## src/rtl/led_matrix_pkg.sv

```systemverilog
// Shared constants and types for the 4x4 LED matrix datapath.
// Used by the frame serializer and its slot counter.
package led_matrix_pkg;

    localparam int LED_NUM    = 16;
    localparam int LED_SLOT_W = 5;
    localparam int LED_PERIOD = LED_NUM + 1;

    typedef logic [LED_NUM-1:0] led_frame_t;

endpackage

```

## src/rtl/led_slot_counter.sv

```systemverilog
// Free-running 0..NUM_LEDS scan slot counter with a wrap strobe.
// Also exposes the next slot so callers can register per-slot data.
module led_slot_counter
    import led_matrix_pkg::*;
#(
    parameter int NUM_LEDS = LED_NUM,
    parameter int SLOT_W   = LED_SLOT_W
) (
    input  logic              clk,
    input  logic              rst,
    output logic [SLOT_W-1:0] slot,
    output logic [SLOT_W-1:0] slot_next,
    output logic              wrap
);

    localparam logic [SLOT_W-1:0] LAST = SLOT_W'(NUM_LEDS);

    logic [SLOT_W-1:0] slot_q;
    logic [SLOT_W-1:0] slot_d;

    always_comb begin
        wrap   = (slot_q == LAST);
        slot_d = wrap ? '0 : slot_q + SLOT_W'(1);
    end

    always_ff @(posedge clk or posedge rst) begin
        if (rst) begin
            slot_q <= '0;
        end else begin
            slot_q <= slot_d;
        end
    end

    assign slot      = slot_q;
    assign slot_next = slot_d;

endmodule

```

## src/rtl/led_frame_serializer.sv

```systemverilog
// Double-buffered LED frame serializer feeding the scan driver one bit per slot.
// Define LFS_BLANK_EN to add the `blank` input that forces data_led low.
module led_frame_serializer
    import led_matrix_pkg::*;
#(
    parameter int NUM_LEDS = LED_NUM,
    parameter int SLOT_W   = LED_SLOT_W
) (
    input  logic                clk,
    input  logic                rst,
    input  logic [NUM_LEDS-1:0] frame_data,
    input  logic                frame_valid,
    output logic                frame_ready,
    output logic                data_led,
    output logic [SLOT_W-1:0]   slot,
    output logic                frame_start
`ifdef LFS_BLANK_EN
    ,
    input  logic                blank
`endif
);

    logic [SLOT_W-1:0]   slot_nxt;
    logic                wrap;

    logic [NUM_LEDS-1:0] active_q, active_d;
    logic [NUM_LEDS-1:0] shadow_q, shadow_d;
    logic                shadow_full_q, shadow_full_d;
    logic                swapped_q, swapped_d;
    logic                data_led_q, data_led_d;
    logic                frame_start_q, frame_start_d;

    logic                accept;
    logic                swap;
    logic [NUM_LEDS-1:0] led_shift;
    logic                led_off;

    led_slot_counter #(
        .NUM_LEDS (NUM_LEDS),
        .SLOT_W   (SLOT_W)
    ) u_slot (
        .clk       (clk),
        .rst       (rst),
        .slot      (slot),
        .slot_next (slot_nxt),
        .wrap      (wrap)
    );

`ifdef LFS_BLANK_EN
    assign led_off = blank;
`else
    assign led_off = 1'b0;
`endif

    // Swap needs a full shadow, accept needs an empty one: never both.
    always_comb begin
        accept        = frame_valid & ~shadow_full_q;
        swap          = wrap & shadow_full_q;
        active_d      = swap ? shadow_q : active_q;
        shadow_d      = accept ? frame_data : shadow_q;
        shadow_full_d = shadow_full_q;
        if (swap) begin
            shadow_full_d = 1'b0;
        end else if (accept) begin
            shadow_full_d = 1'b1;
        end
        swapped_d     = swap;
        frame_start_d = swapped_q;
        led_shift     = active_d >> (slot_nxt - SLOT_W'(1));
        data_led_d    = (slot_nxt != '0) & led_shift[0] & ~led_off;
    end

    always_ff @(posedge clk or posedge rst) begin
        if (rst) begin
            active_q      <= '0;
            shadow_q      <= '0;
            shadow_full_q <= 1'b0;
            swapped_q     <= 1'b0;
            data_led_q    <= 1'b0;
            frame_start_q <= 1'b0;
        end else begin
            active_q      <= active_d;
            shadow_q      <= shadow_d;
            shadow_full_q <= shadow_full_d;
            swapped_q     <= swapped_d;
            data_led_q    <= data_led_d;
            frame_start_q <= frame_start_d;
        end
    end

    assign frame_ready = ~shadow_full_q;
    assign data_led    = data_led_q;
    assign frame_start = frame_start_q;

endmodule

```

## config.mk

```make
export PLATFORM = ihp-sg13g2
export DESIGN_NAME = led_frame_serializer
export DESIGN_NICKNAME = d
export VERILOG_FILES = /design/src/rtl/led_matrix_pkg.sv /design/src/rtl/led_slot_counter.sv /design/src/rtl/led_frame_serializer.sv
export SDC_FILE = /design/constraint.sdc
export NUM_CORES = 1
export LEC_CHECK = 0
export ABC_AREA = 1
export BUFFER_PORTS_ARGS = -buffer_cell sg13g2_buf_2
export CORE_MARGIN = 24
export CORE_UTILIZATION = 30
export DETAILED_ROUTE_END_ITERATION = 12
export PLACE_DENSITY = 0.52
export SYNTH_ARGS = -nofsm -noshare
export SYNTH_HDL_FRONTEND = slang
export SYNTH_HIERARCHICAL = 1
export SYNTH_SLANG_ARGS = --single-unit
```

## constraint.sdc

```tcl
create_clock -name clk -period 1.25 [get_ports clk]
set_input_delay 0.0625 -clock clk [delete_from_list [all_inputs] [get_ports clk]]
set_output_delay 0.0625 -clock clk [all_outputs]
set_load 0.005 [all_outputs]
```

==> summary.txt, run 1 <==
Routing
  • Vias post-DR: 1487
  • Antenna Nets Post-Route: 0
  • Remaining DRCs: 0
  • Number of DRC markers in iteration 0: 58
  • Drt first pass iters: 4
  • Per-cell routed wire length: between 20 and 25 microns
  • Post-DR vias/cell: ~5.0
  • Routed Wire Length: 5.98 mm

Layout
  • Design Area, Final: roughly 4500 sq um
  • Ant diodes: 0
  • Share of cells above drive strength 1: 0.233
  • Layout area overhead: 30.3%
  • Layout fillers: around 700
  • Layout net count: 310

Clock tree
  • CTS Buf Count: 9
  • Clk sinks: between 40 and 50
  • H-tree Lvls: 3
  • CTS tree: built
  • Clock latency on the worst-skew pair: between 0.2 and 0.25 ns
  • CTS root buffer: buf_4
  • Reg clk slew, reported paths: ~0.040 ns
  • Max clock buf depth: 2

Worst hold path
  • Worst min-delay path class: in2reg
  • Hold path startpoint: frame_data[7]
  • Worst Hold Path EP: shadow_q[7]$_DFFE_PP0P_
  • Cells on Worst Hold Path: 3

Power
  • Sw frac: 0.169
  • Pleak: about 420 nW
  • Maximum VDD drop: between 9 and 10 mV
  • Internal power: ~0.0027 W
  • Flop pwr share: 0.697
  • Clk pwr share: 0.178
  • Switching power: ~0.00055 W
  • Gate power share: 0.125
  • Cell Pwr Density: approximately 730 nW/um^2

STA
  • Max Slew Vio Count: 0
  • Tightest Pin Transition: approximately 0.23 ns
  • Unrepaired setup endpoints after global routing: true
  • Fmax: slightly below 0.8 GHz
  • Final hold vios: 0
  • Worst Skew: about 0.0044 ns
  • Crit path time final: between 1 and 1.5 ns
  • Setup-failing EPs final: 1
  • Final period util: 1.04
  • Max-fanout violation count: 0
  • Slew headroom: 0.906
  • Hold Slack: 0.0107 ns
  • Final critical-path setup slack: -0.0439 ns

Yosys
  • Gate count of the mapped netlist: roughly 200
  • Syn_nets: about 220
  • Distinct cells, synth: 21
  • Seq/Total Area, Yosys: 0.585
  • Synth warnings: 4
  • Number of synthesized register bits: roughly 40
  • Synthesized area: about 3400 sq um
  • Avg Cell Area, Syn: 17.4 sq um

Die
  • Core area: approximately 11000 sq um
  • IO Pins: 27
  • Tap cells: 0
  • Initial Util: 0.316
  • Die area: 24000 sq um
  • Core Rows: 27
  • Chip width: approximately 150 microns
  • Die Ht: 155 microns

Critical path
  • Crit Path Category: reg2reg
  • FF-to-FF path depth: 13
  • Capture point of the worst reg-to-reg path: data_led$_DFF_PP0_
  • R2r startpoint: u_slot/slot[0]$_DFF_PP0_
  • CP Data Arrival Time: approximately 1.4 ns
  • Setup crit end kind: flop
  • Maximum fanout along the worst path: 7
  • Startpoint Class: flop
  • Required time of the critical path: approximately 1.4 ns
  • Flop-to-flop setup slack: -0.04 ns

Run status
  • Status: finished with violations
  • Violated checks: setup timing

GRT
  • Number of global-route vias before repair: between 1500 and 2000
  • Total GRT Usage: 0.0358
  • Antenna violations before repair: 0
  • Global-route wire length before repair: 9.42 mm
  • Grt ovf: 0
  • Largest net degree at the start of global routing: 9

Job
  • MaxCap Viol Count: 0

Placed design
  • RePlAce Congestion: approximately 0.50
  • PortBufs: 26
  • HPWL Detailed: 4.42 mm
  • Dpl ws: -0.0515 ns
  • Post-DP Area: 3880 sq um
-- power by group through the flow --
stage	Clock (W)	Sequential, W	Combinational, W
2_1_floorplan	0	0.00226	0.000295
3_3_place_gp	0	0.00229	0.000375
3_5_place_dp	0	0.00229	0.000376
4_1_cts	0.000603	0.00228	0.000384
5_1_grt	0.000653	0.00230	0.000461
6_report	0.000579	0.00227	0.000406
-- critical path: stages (launching register included) --
cell and delay, ns:
dfrbpq_2 0.19, nor2_2 0.07, nand3_1 0.12, inv_2 0.07, buf_8 0.08, nand2_2 0.10
buf_8 0.12, buf_4 0.07, nand2_1 0.04, nand3_1 0.08, nand3_1 0.06, nand2_1 0.06
nand3_1 0.05, a21oi_1 0.06
-- placed cells by master, fill, tap and decap left out --
cell / count
nor2_1: 9
nand2b_2: 2
nor2_2: 5
nor2b_2: 3
nand2b_1: 6
dlygate4sd3_1: 13
xor2_1: 1
nand3_1: 31
buf_8: 5
o21ai_1: 2
nor2b_1: 2
dfrbpq_1: 39
buf_2: 28
inv_2: 1
inv_4: 1
dfrbpq_2: 2
nand2_2: 11
and2_1: 8
inv_1: 23
buf_1: 40
xnor2_1: 2
nand2_1: 33
mux2_1: 9
nand3b_1: 1
buf_4: 11
a21oi_1: 8
-- kinds of logic after synthesis --
family	share of synthesized area
AND/OR/NAND/NOR	0.274
flip-flops	0.585
buffers and inverters	0.0539
AO/OA/AOI/OAI	0.0264
multiplexers	0.0476
XOR/XNOR	0.0127
-- layout make-up --
type / count / area [sq um] / share of cell area
Multi-Input combinational cell: 133 / 1280 / 0.287
Inverter: 18 / 105 / 0.0235
Clock buffer: 9 / 131 / 0.0292
Timing Repair Buffer: 88 / 904 / 0.202
Sequential cell: 41 / 2010 / 0.450
Clock inverter: 7 / 38.1 / 0.00852
-- timing repair --
item,4_1_cts,5_1_grt
pin swaps,7,13
hold endpoints to repair,1,12
setup endpoints to repair,1,1
setup buffers,11,5
hold buffers,1,12
gates resized for setup,19,4
-- cells in the mapped netlist --
cell / count / area share
a21oi_1: 8 / 0.021
and2_1: 8 / 0.021
buf_1: 2 / 0.0042
buf_8: 3 / 0.021
dfrbpq_1: 41 / 0.59
inv_1: 17 / 0.027
inv_2: 1 / 0.0021
mux2_1: 9 / 0.048
nand2_1: 40 / 0.085
nand2_2: 4 / 0.013
nand2b_1: 6 / 0.016
nand2b_2: 2 / 0.0085
nand3_1: 31 / 0.082
nand3b_1: 1 / 0.0037
nor2_1: 13 / 0.027
nor2_2: 1 / 0.0032
nor2b_1: 3 / 0.0079
nor2b_2: 2 / 0.0074
o21ai_1: 2 / 0.0053
xnor2_1: 2 / 0.0085
xor2_1: 1 / 0.0042
-- state kept, by name, indices dropped and copies added, names as in the netlist --
| name | flops |
|---|---|
| active_q | 16 |
| frame_start | 1 |
| shadow_full_q | 1 |
| data_led | 1 |
| shadow_q | 16 |
| frame_start_d | 1 |
| u_slot/slot | 5 |
-- through the flow --
| stage | std cells | TNS (ns) | power (W) | utilization |
|---|---|---|---|---|
| floorplan | 197 | 0 | 0.00256 | - |
| global placement | 254 | -0.0419 | 0.00267 | 0.357 |
| detailed placement | 254 | -0.0515 | 0.00267 | 0.357 |
| CTS | 280 | 0 | 0.00326 | 0.389 |
| global route | 296 | -0.143 | 0.00341 | 0.411 |
| finish | 296 | -0.0439 | 0.00325 | 0.411 |
-- how the worst max path moves through the flow --
stage / from / to / slack (ns) / depth (start not counted)
final: u_slot/slot[0]$_DFF_PP0_ / data_led$_DFF_PP0_ / -0.04 / 13
after global placement: u_slot/slot[0]$_DFF_PP0_ / data_led$_DFF_PP0_ / -0.04 / 12
after detailed placement: u_slot/slot[0]$_DFF_PP0_ / data_led$_DFF_PP0_ / -0.05 / 14
after CTS: u_slot/slot[1]$_DFF_PP0_ / data_led$_DFF_PP0_ / 0.0004 / 12
after floorplan: u_slot/slot[3]$_DFF_PP0_ / data_led$_DFF_PP0_ / 0.03 / 12
after global routing: u_slot/slot[0]$_DFF_PP0_ / data_led$_DFF_PP0_ / -0.14 / 14
-- per-layer routing --
layer,share of wire,track usage,wire (microns),vias to the layer above
Metal3,0.47,0.0616,2840,18
Metal2,0.51,0.0841,3060,612
Metal1,-,-,-,857
Metal5,0,0,0,-
Metal4,0.014,0,84,0
Note: power is estimated with default switching activity, not from simulation.
==> run 2: changes to the inputs <==
--- a/config.mk
+++ b/config.mk
@@ -6,11 +6,11 @@
 export NUM_CORES = 1
 export LEC_CHECK = 0
 export ABC_AREA = 1
-export BUFFER_PORTS_ARGS = -buffer_cell sg13g2_buf_2
 export CORE_MARGIN = 24
 export CORE_UTILIZATION = 30
 export DETAILED_ROUTE_END_ITERATION = 12
-export PLACE_DENSITY = 0.52
+export DONT_BUFFER_PORTS = 1
+export PLACE_DENSITY = 0.48
 export SYNTH_ARGS = -nofsm -noshare
 export SYNTH_HDL_FRONTEND = slang
 export SYNTH_HIERARCHICAL = 1
==> constraint.sdc (replaced) <==
create_clock -name clk -period 1.6 [get_ports clk]
set_input_delay 0.08 -clock clk [delete_from_list [all_inputs] [get_ports clk]]
set_output_delay 0.08 -clock clk [all_outputs]
set_load 0.1 [all_outputs]
==> run 2 against run 1 <==
Against the previous run: the flow now finishes without violations; non-clock buffer count fell by 52; global-route usage barely moved; clock power shrank 19%; sequential power decreased by 21%; critical endpoint unchanged; power shrank 21%; register-to-register slack improved by 0.20 ns; sequential cell count is the same.
==> summary.txt, run 2 (synthesis gave the netlist of run 1 again) <==
Clock tree
  • Clock latency on the worst-skew pair: 0.23 ns (about the same)
  • Clk sinks: 41 (unchanged)
  • CTS tree: built
  • Reg clk slew, reported paths: 0.05 ns (about the same)
  • H-tree Lvls: 3 (unchanged)
  • Max clock buf depth: 2 (unchanged)
  • CTS Buf Count: 9 (unchanged)
  • CTS root buffer: buf_4
  • Setup Buffers After CTS: 0 (-11)

Routing
  • Routed Wire Length: 5.70 mm (-4.8%)
  • Per-cell routed wire length: 23.3 microns (+15%)
  • Number of DRC markers in iteration 0: 78 (+34%)
  • Vias post-DR: 1328 (-11%)
  • Drt first pass iters: 4 (unchanged)
  • Post-DR vias/cell: 5.44 (+8.3%)
  • Remaining DRCs: 0 (unchanged)
  • Antenna Nets Post-Route: 0 (unchanged)

Die
  • IO Pins: 27 (unchanged)
  • Initial Util: 0.316 (unchanged)
  • Die area: 24000 sq um (unchanged)
  • Core area: 10900 sq um (unchanged)
  • Core Rows: 27 (unchanged)
  • Chip width: 155 microns (unchanged)
  • Tap cells: 0 (unchanged)
  • Die Ht: 155 microns (unchanged)

STA
  • Setup-failing EPs final: 0 (-1)
  • Tightest Pin Transition: 0.493 ns (+0.258 ns)
  • Slew headroom: 0.803 (-0.103)
  • Final period util: 0.901 (-0.134)
  • Final critical-path setup slack: 0.159 ns (+0.203 ns)
  • Crit path time final: 1.44 ns (+0.147 ns)
  • Total Neg Setup Slack: 0 ns (+0.0439 ns)
  • Worst Skew: 0.00570 ns (+0.00128 ns)
  • Max-fanout violation count: 0 (unchanged)
  • Final hold vios: 0 (unchanged)
  • Unrepaired setup endpoints after global routing: false
  • Max Slew Vio Count: 0 (unchanged)
  • Hold Slack: 0.0205 ns (+0.00979 ns)
  • Fmax: 0.694 GHz (-10%)

GRT
  • Total GRT Usage: 0.0359 (+0.0000416)
  • Grt Metal3 use: 0.0665 (+0.00498)
  • Busiest grt layer: Metal2
  • Antenna violations before repair: 0 (unchanged)
  • Largest net degree at the start of global routing: 9 (unchanged)
  • Metal4 global-route usage: 0 (unchanged)
  • Global-route wire length before repair: 9.30 mm (-1.3%)
  • Grt ovf: 0 (unchanged)
  • GR Layer Usage Metal2: 0.0778 (-0.00628)
  • Number of global-route vias before repair: 1532 (-3.3%)

Critical path
  • CP Data Arrival Time: 1.56 ns (+0.15 ns)
  • Crit Path Category: reg2reg
  • Startpoint Class: flop
  • Worst-path cell chain: nor2_1 -> nand3_1 -> inv_1 -> buf_2 -> buf_1 -> nand3_1 -> nand3_1 -> nand3_1 -> nand2_1 -> nand3_1 -> a21oi_1
  • Crit-path max cell delay: 0.21 ns (+0.02 ns)
  • Maximum fanout along the worst path: 5 (-2)
  • Setup crit end kind: flop
  • Cell repeated most along the worst path: nand3_1
  • Worst path slowest cell: dfrbpq_1
  • Required time of the critical path: 1.71 ns (+0.35 ns)

Placed design
  • PortBufs: 0 (-100%)
  • Dpl ws: 0.151 ns (+0.202 ns)
  • HPWL Detailed: 4.37 mm (-0.95%)
  • RePlAce Congestion: 0.491 (-2.2%)

Layout
  • Layout area overhead: 14.6%
  • Commonest non-fill, non-tap cell in the layout: dfrbpq_1
  • Most frequent cells in the layout: 41 x dfrbpq_1, 40 x nand2_1, 31 x nand3_1
  • Layout net count: 258 (-17%)
  • Share of cells above drive strength 1: 0.102 (-0.131)
  • Ant diodes: 0 (unchanged)

Worst hold path
  • Worst min-delay path class: in2reg

Power
  • Pleak: 452 nW (+6.6%)
  • Cell Pwr Density: 651 nW/um^2 (-11%)
  • Maximum VDD drop: 6.28 mV (-35%)
  • Final Power: 0.00256 W (-21%)

Run status
  • Status: finished clean

Job
  • MaxCap Viol Count: 0 (unchanged)
run 2: cell count changes in the layout (fill, tap and decap cells not counted), moves of 5 or more:
cell and delta:
nand2_2 -7, buf_8 -5, buf_1 -25, buf_2 -23
nand2_1 +7
run 2: path summary, 6_finish.rpt:
| check | slack, ns | start | depth (start not counted) | to |
|---|---|---|---|---|
| min in group asynchronous | 0.09 | rst | 1 | u_slot/slot[3]$_DFF_PP0_ |
| min reg2reg | 0.20 | frame_start_d$_DFF_PP0_ | 0 | frame_start$_DFF_PP0_ |
| max in group asynchronous | 1.03 | rst | 3 | active_q[9]$_DFF_PP0_ |
| max reg2reg | 0.16 | u_slot/slot[0]$_DFF_PP0_ | 11 | data_led$_DFF_PP0_ |
| min | 0.02 | frame_valid | 2 | shadow_full_q$_DFFE_PP0P_ |
| max | 0.16 | u_slot/slot[0]$_DFF_PP0_ | 11 | data_led$_DFF_PP0_ |
run 2: final cells by class:
class,instances,area [sq um]
clock buffers,9,131
clock inverters,7,38.1
fillers,706,6940
inverters,18,99.8
multi-input cells,133,1240
flip-flops and latches,41,2010
repair buffers,36,415
run 2: stage by stage:
step | instance area (sq um) | std cells | utilization
finish | 3940 | 244 | 0.362
global route | 3940 | 244 | 0.362
CTS | 3930 | 244 | 0.361
detailed placement | 3500 | 212 | 0.322
global placement | 3500 | 212 | 0.322
floorplan | 3430 | 197 | -
run 2: critical path: cells and delay by family (launching register included):
| family | cells | cell delay [ns] |
|---|---|---|
| simple gates | 7 | 0.67 |
| compound gates | 1 | 0.08 |
| flops | 1 | 0.21 |
| buf+inv | 3 | 0.35 |
run 2: report_power, final:
part	internal, W	total [W]	switching (W)
Combinational	0.000164	0.000300	0.000136
Sequential	0.00171	0.00179	0.0000818
Clock	0.000220	0.000467	0.000247
run 2: metal layers:
metal / routed length [microns] / vias up
Metal5: 0 / -
Metal3: 3000 / 9
Metal1: - / 751
Metal2: 2630 / 568
Metal4: 65 / 0
run 2: what timing repair did:
item | CTS | global route
resized for setup | 0 | 2
endpoints found under the hold margin | 16 | 0
endpoints found under the setup margin | 0 | 1
hold buffers | 16 | 0
==> run 3: changes to the inputs <==
--- a/config.mk
+++ b/config.mk
@@ -8,10 +8,10 @@
 export ABC_AREA = 1
 export CORE_MARGIN = 24
 export CORE_UTILIZATION = 30
+export CTS_CLUSTER_DIAMETER = 40
 export DETAILED_ROUTE_END_ITERATION = 12
 export DONT_BUFFER_PORTS = 1
 export PLACE_DENSITY = 0.48
 export SYNTH_ARGS = -nofsm -noshare
 export SYNTH_HDL_FRONTEND = slang
-export SYNTH_HIERARCHICAL = 1
 export SYNTH_SLANG_ARGS = --single-unit
==> run 3 against run 2 <==
Against the previous run: critical path depth down 4; die area shrank 2.6%; sequential power increased by 3%; synthesized area fell by 3.8%; utilization is 0.22 points lower; cell count decreased by 9.8%; setup slack better by 0.059 ns; non-clock buffer count is 2 higher; sequential cell count stayed put; critical path type unchanged; critical endpoint unchanged; largest cell class unchanged.
==> summary.txt, run 3 <==
Critical path
  • Crit-path max cell delay: 0.40 ns (+0.19 ns)
  • Worst path slowest cell: buf_1
  • CP Data Arrival Time: 1.47 ns (-0.09 ns)
  • Cell repeated most along the worst path: nand3_1
  • Startpoint Class: flop
  • Maximum fanout along the worst path: 6 (+1)
  • Crit Path Category: reg2reg
  • Worst-path cell chain: buf_1 -> nor2_2 -> inv_1 -> nand3_1 -> nand3_1 -> nand3b_1 -> a21oi_1
  • Required time of the critical path: 1.69 ns (-0.02 ns)
  • Worst Path Buf+Inv: 2 (-1)
  • Setup crit end kind: flop
  • Critical path's top delay family: buffers and inverters

Run status
  • Status: finished clean

Clock tree
  • Reg clk slew, reported paths: 0.04 ns (about the same)
  • CTS resizes: 0 (unchanged)
  • Max clock buf depth: 2 (unchanged)
  • H-tree Lvls: 3 (unchanged)
  • Clk sinks: 41 (unchanged)
  • CTS Buf Count: 9 (unchanged)
  • Clock latency on the worst-skew pair: 0.23 ns (about the same)
  • CTS root buffer: buf_4
  • CTS tree: built

STA
  • Total Neg Setup Slack: 0 ns (unchanged)
  • Crit path time final: 1.38 ns (-0.0593 ns)
  • Final hold vios: 0 (unchanged)
  • Max Slew Vio Count: 0 (unchanged)
  • Setup-failing EPs final: 0 (unchanged)
  • Unrepaired setup endpoints after global routing: false
  • Max-fanout violation count: 0 (unchanged)
  • Final period util: 0.864 (-0.0371)
  • Tightest Pin Transition: 0.495 ns (+0.00214 ns)
  • Slew headroom: 0.802 (-0.000854)
  • Fmax: 0.724 GHz (+4.3%)
  • Worst Skew: 0.00250 ns (-0.00319 ns)

Die
  • IO Pins: 27 (unchanged)
  • Die area: 23400 sq um (-2.6%)
  • Chip width: 153 microns (-1.3%)
  • Core area: 10700 sq um (-1.8%)
  • Die Ht: 153 microns (-1.3%)
  • Initial Util: 0.309 (-0.00644)
  • Tap cells: 0 (unchanged)
  • Core Rows: 27 (unchanged)

Placed design
  • RePlAce Congestion: 0.465 (-5.2%)
  • PortBufs: 0 (unchanged)
  • HPWL Detailed: 4.43 mm (+1.4%)

Yosys
  • Most numerous cell in the Yosys netlist: dfrbpq_1
  • Distinct cells, synth: 22 (+4.8%)
  • Number of synthesized register bits: 41 (unchanged)
  • Main synth FF type: dfrbpq_1
  • Gate count of the mapped netlist: 171 (-13%)
  • Top post-synthesis cells by count: 41 x dfrbpq_1, 38 x nand2_1, 30 x nand3_1
  • Avg Cell Area, Syn: 19.3 sq um (+11%)
  • Synth top area cells: dfrbpq_1 61%, mux2_1 8.8%, nand2_1 8.4%, nand3_1 8.2%, nand2_2 3.6%
  • Synth warnings: 1 (-3)
  • Post-synth top area cell: dfrbpq_1
  • Syn_nets: 190 (-12%)
  • Seq/Total Area, Yosys: 0.608 (+0.0231)
  • Share of Yosys cell area claimed by the top area cell type: 0.608 (+0.0231)
  • Synthesized area: 3300 sq um (-3.8%)

Layout
  • Layout net count: 234 (-9.3%)
  • Most frequent cells in the layout: 41 x dfrbpq_1, 38 x nand2_1, 30 x nand3_1
  • Final Util: 0.360 (-0.00220)
  • Share of cells above drive strength 1: 0.118 (+0.0157)
  • Layout fillers: 691 (-2.1%)
  • Ant diodes: 0 (unchanged)
  • Layout area overhead: 16.3%
  • Commonest non-fill, non-tap cell in the layout: dfrbpq_1
  • Multi-input logic area: 1180 sq um (-5.0%)
  • Sequential cell area: 2010 sq um (unchanged)

Routing
  • Routed Wire Length: 5.65 mm (-0.77%)
  • Antenna Nets Post-Route: 0 (unchanged)
  • Per-cell routed wire length: 25.7 microns (+10%)
  • Post-DR vias/cell: 5.93 (+8.9%)
  • Metal3 wire len: 2.42 mm (-19%)
  • Metal4 Wirelength: 71 microns (+9.2%)
  • Drt first pass iters: 4 (unchanged)
  • Number of DRC markers in iteration 0: 53 (-32%)
  • Wire length on Metal2: 3.16 mm (+20%)
  • Vias post-DR: 1304 (-1.8%)
  • Remaining DRCs: 0 (unchanged)

Power
  • Cell Pwr Density: 669 nW/um^2 (+2.9%)
  • Internal power: 0.00211 W (+0.56%)
  • Maximum VDD drop: 5.06 mV (-19%)
  • Sw frac: 0.180 (-0.00136)
  • Gate power share: 0.107 (-0.010)
  • Flop pwr share: 0.717 (+0.017)
  • Switching power: 0.000463 W (-0.36%)
  • Pleak: 446 nW (-1.4%)
  • Clk pwr share: 0.176 (-0.006)

GRT
  • Total GRT Usage: 0.0371 (+0.00120)
  • Grt ovf: 0 (unchanged)
  • Antenna violations before repair: 0 (unchanged)
  • Global-route wire length before repair: 9.37 mm (+0.77%)
  • Largest net degree at the start of global routing: 9 (unchanged)
  • Number of global-route vias before repair: 1458 (-4.8%)

Job
  • MaxCap Viol Count: 0 (unchanged)

Worst hold path
  • Worst min-delay path class: in2reg
run 3: cell types whose count changed in the layout (fill, tap and decap cells not counted), sizes merged, moves of 4 or more:
| cell | delta |
|---|---|
| inv | -9 |
| and2 | -8 |
| nand2b | -8 |
| nor2 | -8 |
| mux2 | +7 |
| a21oi | -6 |
| nand2 | +5 |
| nand4 | +5 |
| nor2b | -4 |
run 3: final cells by class:
class / instances / area share
Clock buffer: 9 / 0.0340
Clock inverter: 7 / 0.00992
Inverter: 9 / 0.0132
Multi-Input combinational cell: 116 / 0.308
Sequential cell: 41 / 0.523
Timing Repair Buffer: 38 / 0.112
run 3: per-layer routing:
layer | global-route usage | up-vias | part of all wire
Metal5 | 0 | - | 0
Metal2 | 0.0997 | 580 | 0.56
Metal4 | 0 | 0 | 0.013
Metal3 | 0.0539 | 16 | 0.43
Metal1 | - | 708 | -
run 3: cells by family (layout without fill, tap and decap cells):
kind of cell | Yosys count | count (layout) | synth area share
muxes | 16 | 16 | 0.0879
xor gates and xnor gates | 2 | 2 | 0.00879
AOI/OAI and AO/OA | 3 | 3 | 0.00824
DFF | 41 | 41 | 0.608
buffers and inverters | 14 | 63 | 0.0341
and+or+nand+nor | 95 | 95 | 0.253
run 3: path summary, 6_finish.rpt:
| check | startpoint | to | slack (ns) | cells past startpoint |
|---|---|---|---|---|
| max in group asynchronous | rst | active_q[4]$_DFF_PP0_ | 0.75 | 4 |
| max reg2reg | u_slot.slot[0]$_DFF_PP0_ | data_led$_DFF_PP0_ | 0.22 | 7 |
| min in group asynchronous | rst | shadow_q[11]$_DFFE_PP0P_ | 0.38 | 2 |
| min | frame_valid | shadow_q[7]$_DFFE_PP0P_ | 0.17 | 2 |
| min reg2reg | frame_start_d$_DFF_PP0_ | frame_start$_DFF_PP0_ | 0.20 | 0 |
| max | u_slot.slot[0]$_DFF_PP0_ | data_led$_DFF_PP0_ | 0.22 | 7 |
run 3: what timing repair did:
item / 4_1_cts / 5_1_grt
hold endpoints to repair: 16 / 1
hold buffers: 16 / 1
setup endpoints to repair: 0 / 0
setup buffers: 0 / 0
run 3: power groups by stage:
stage | registers (W) | clock network [W] | logic, W
6_report | 0.00184 | 0.000452 | 0.000275
3_5_place_dp | 0.00187 | 0 | 0.000248
4_1_cts | 0.00185 | 0.000466 | 0.000276
2_1_floorplan | 0.00183 | 0 | 0.000208
3_3_place_gp | 0.00187 | 0 | 0.000245
5_1_grt | 0.00187 | 0.000519 | 0.000314
run 3: metrics by stage:
step           cells  area [sq um]  total power, W  hold WS [ns]  worst slack [ns]
3_5_place_dp     187          3390         0.00212         0.185             0.213
2_1_floorplan    171          3300         0.00204         0.184            0.0814
6_report         220          3840         0.00257         0.174             0.218
5_1_grt          220          3840         0.00270         0.172            0.0675
3_3_place_gp     187          3390         0.00211         0.188             0.236
4_1_cts          219          3820         0.00260       0.00414             0.191
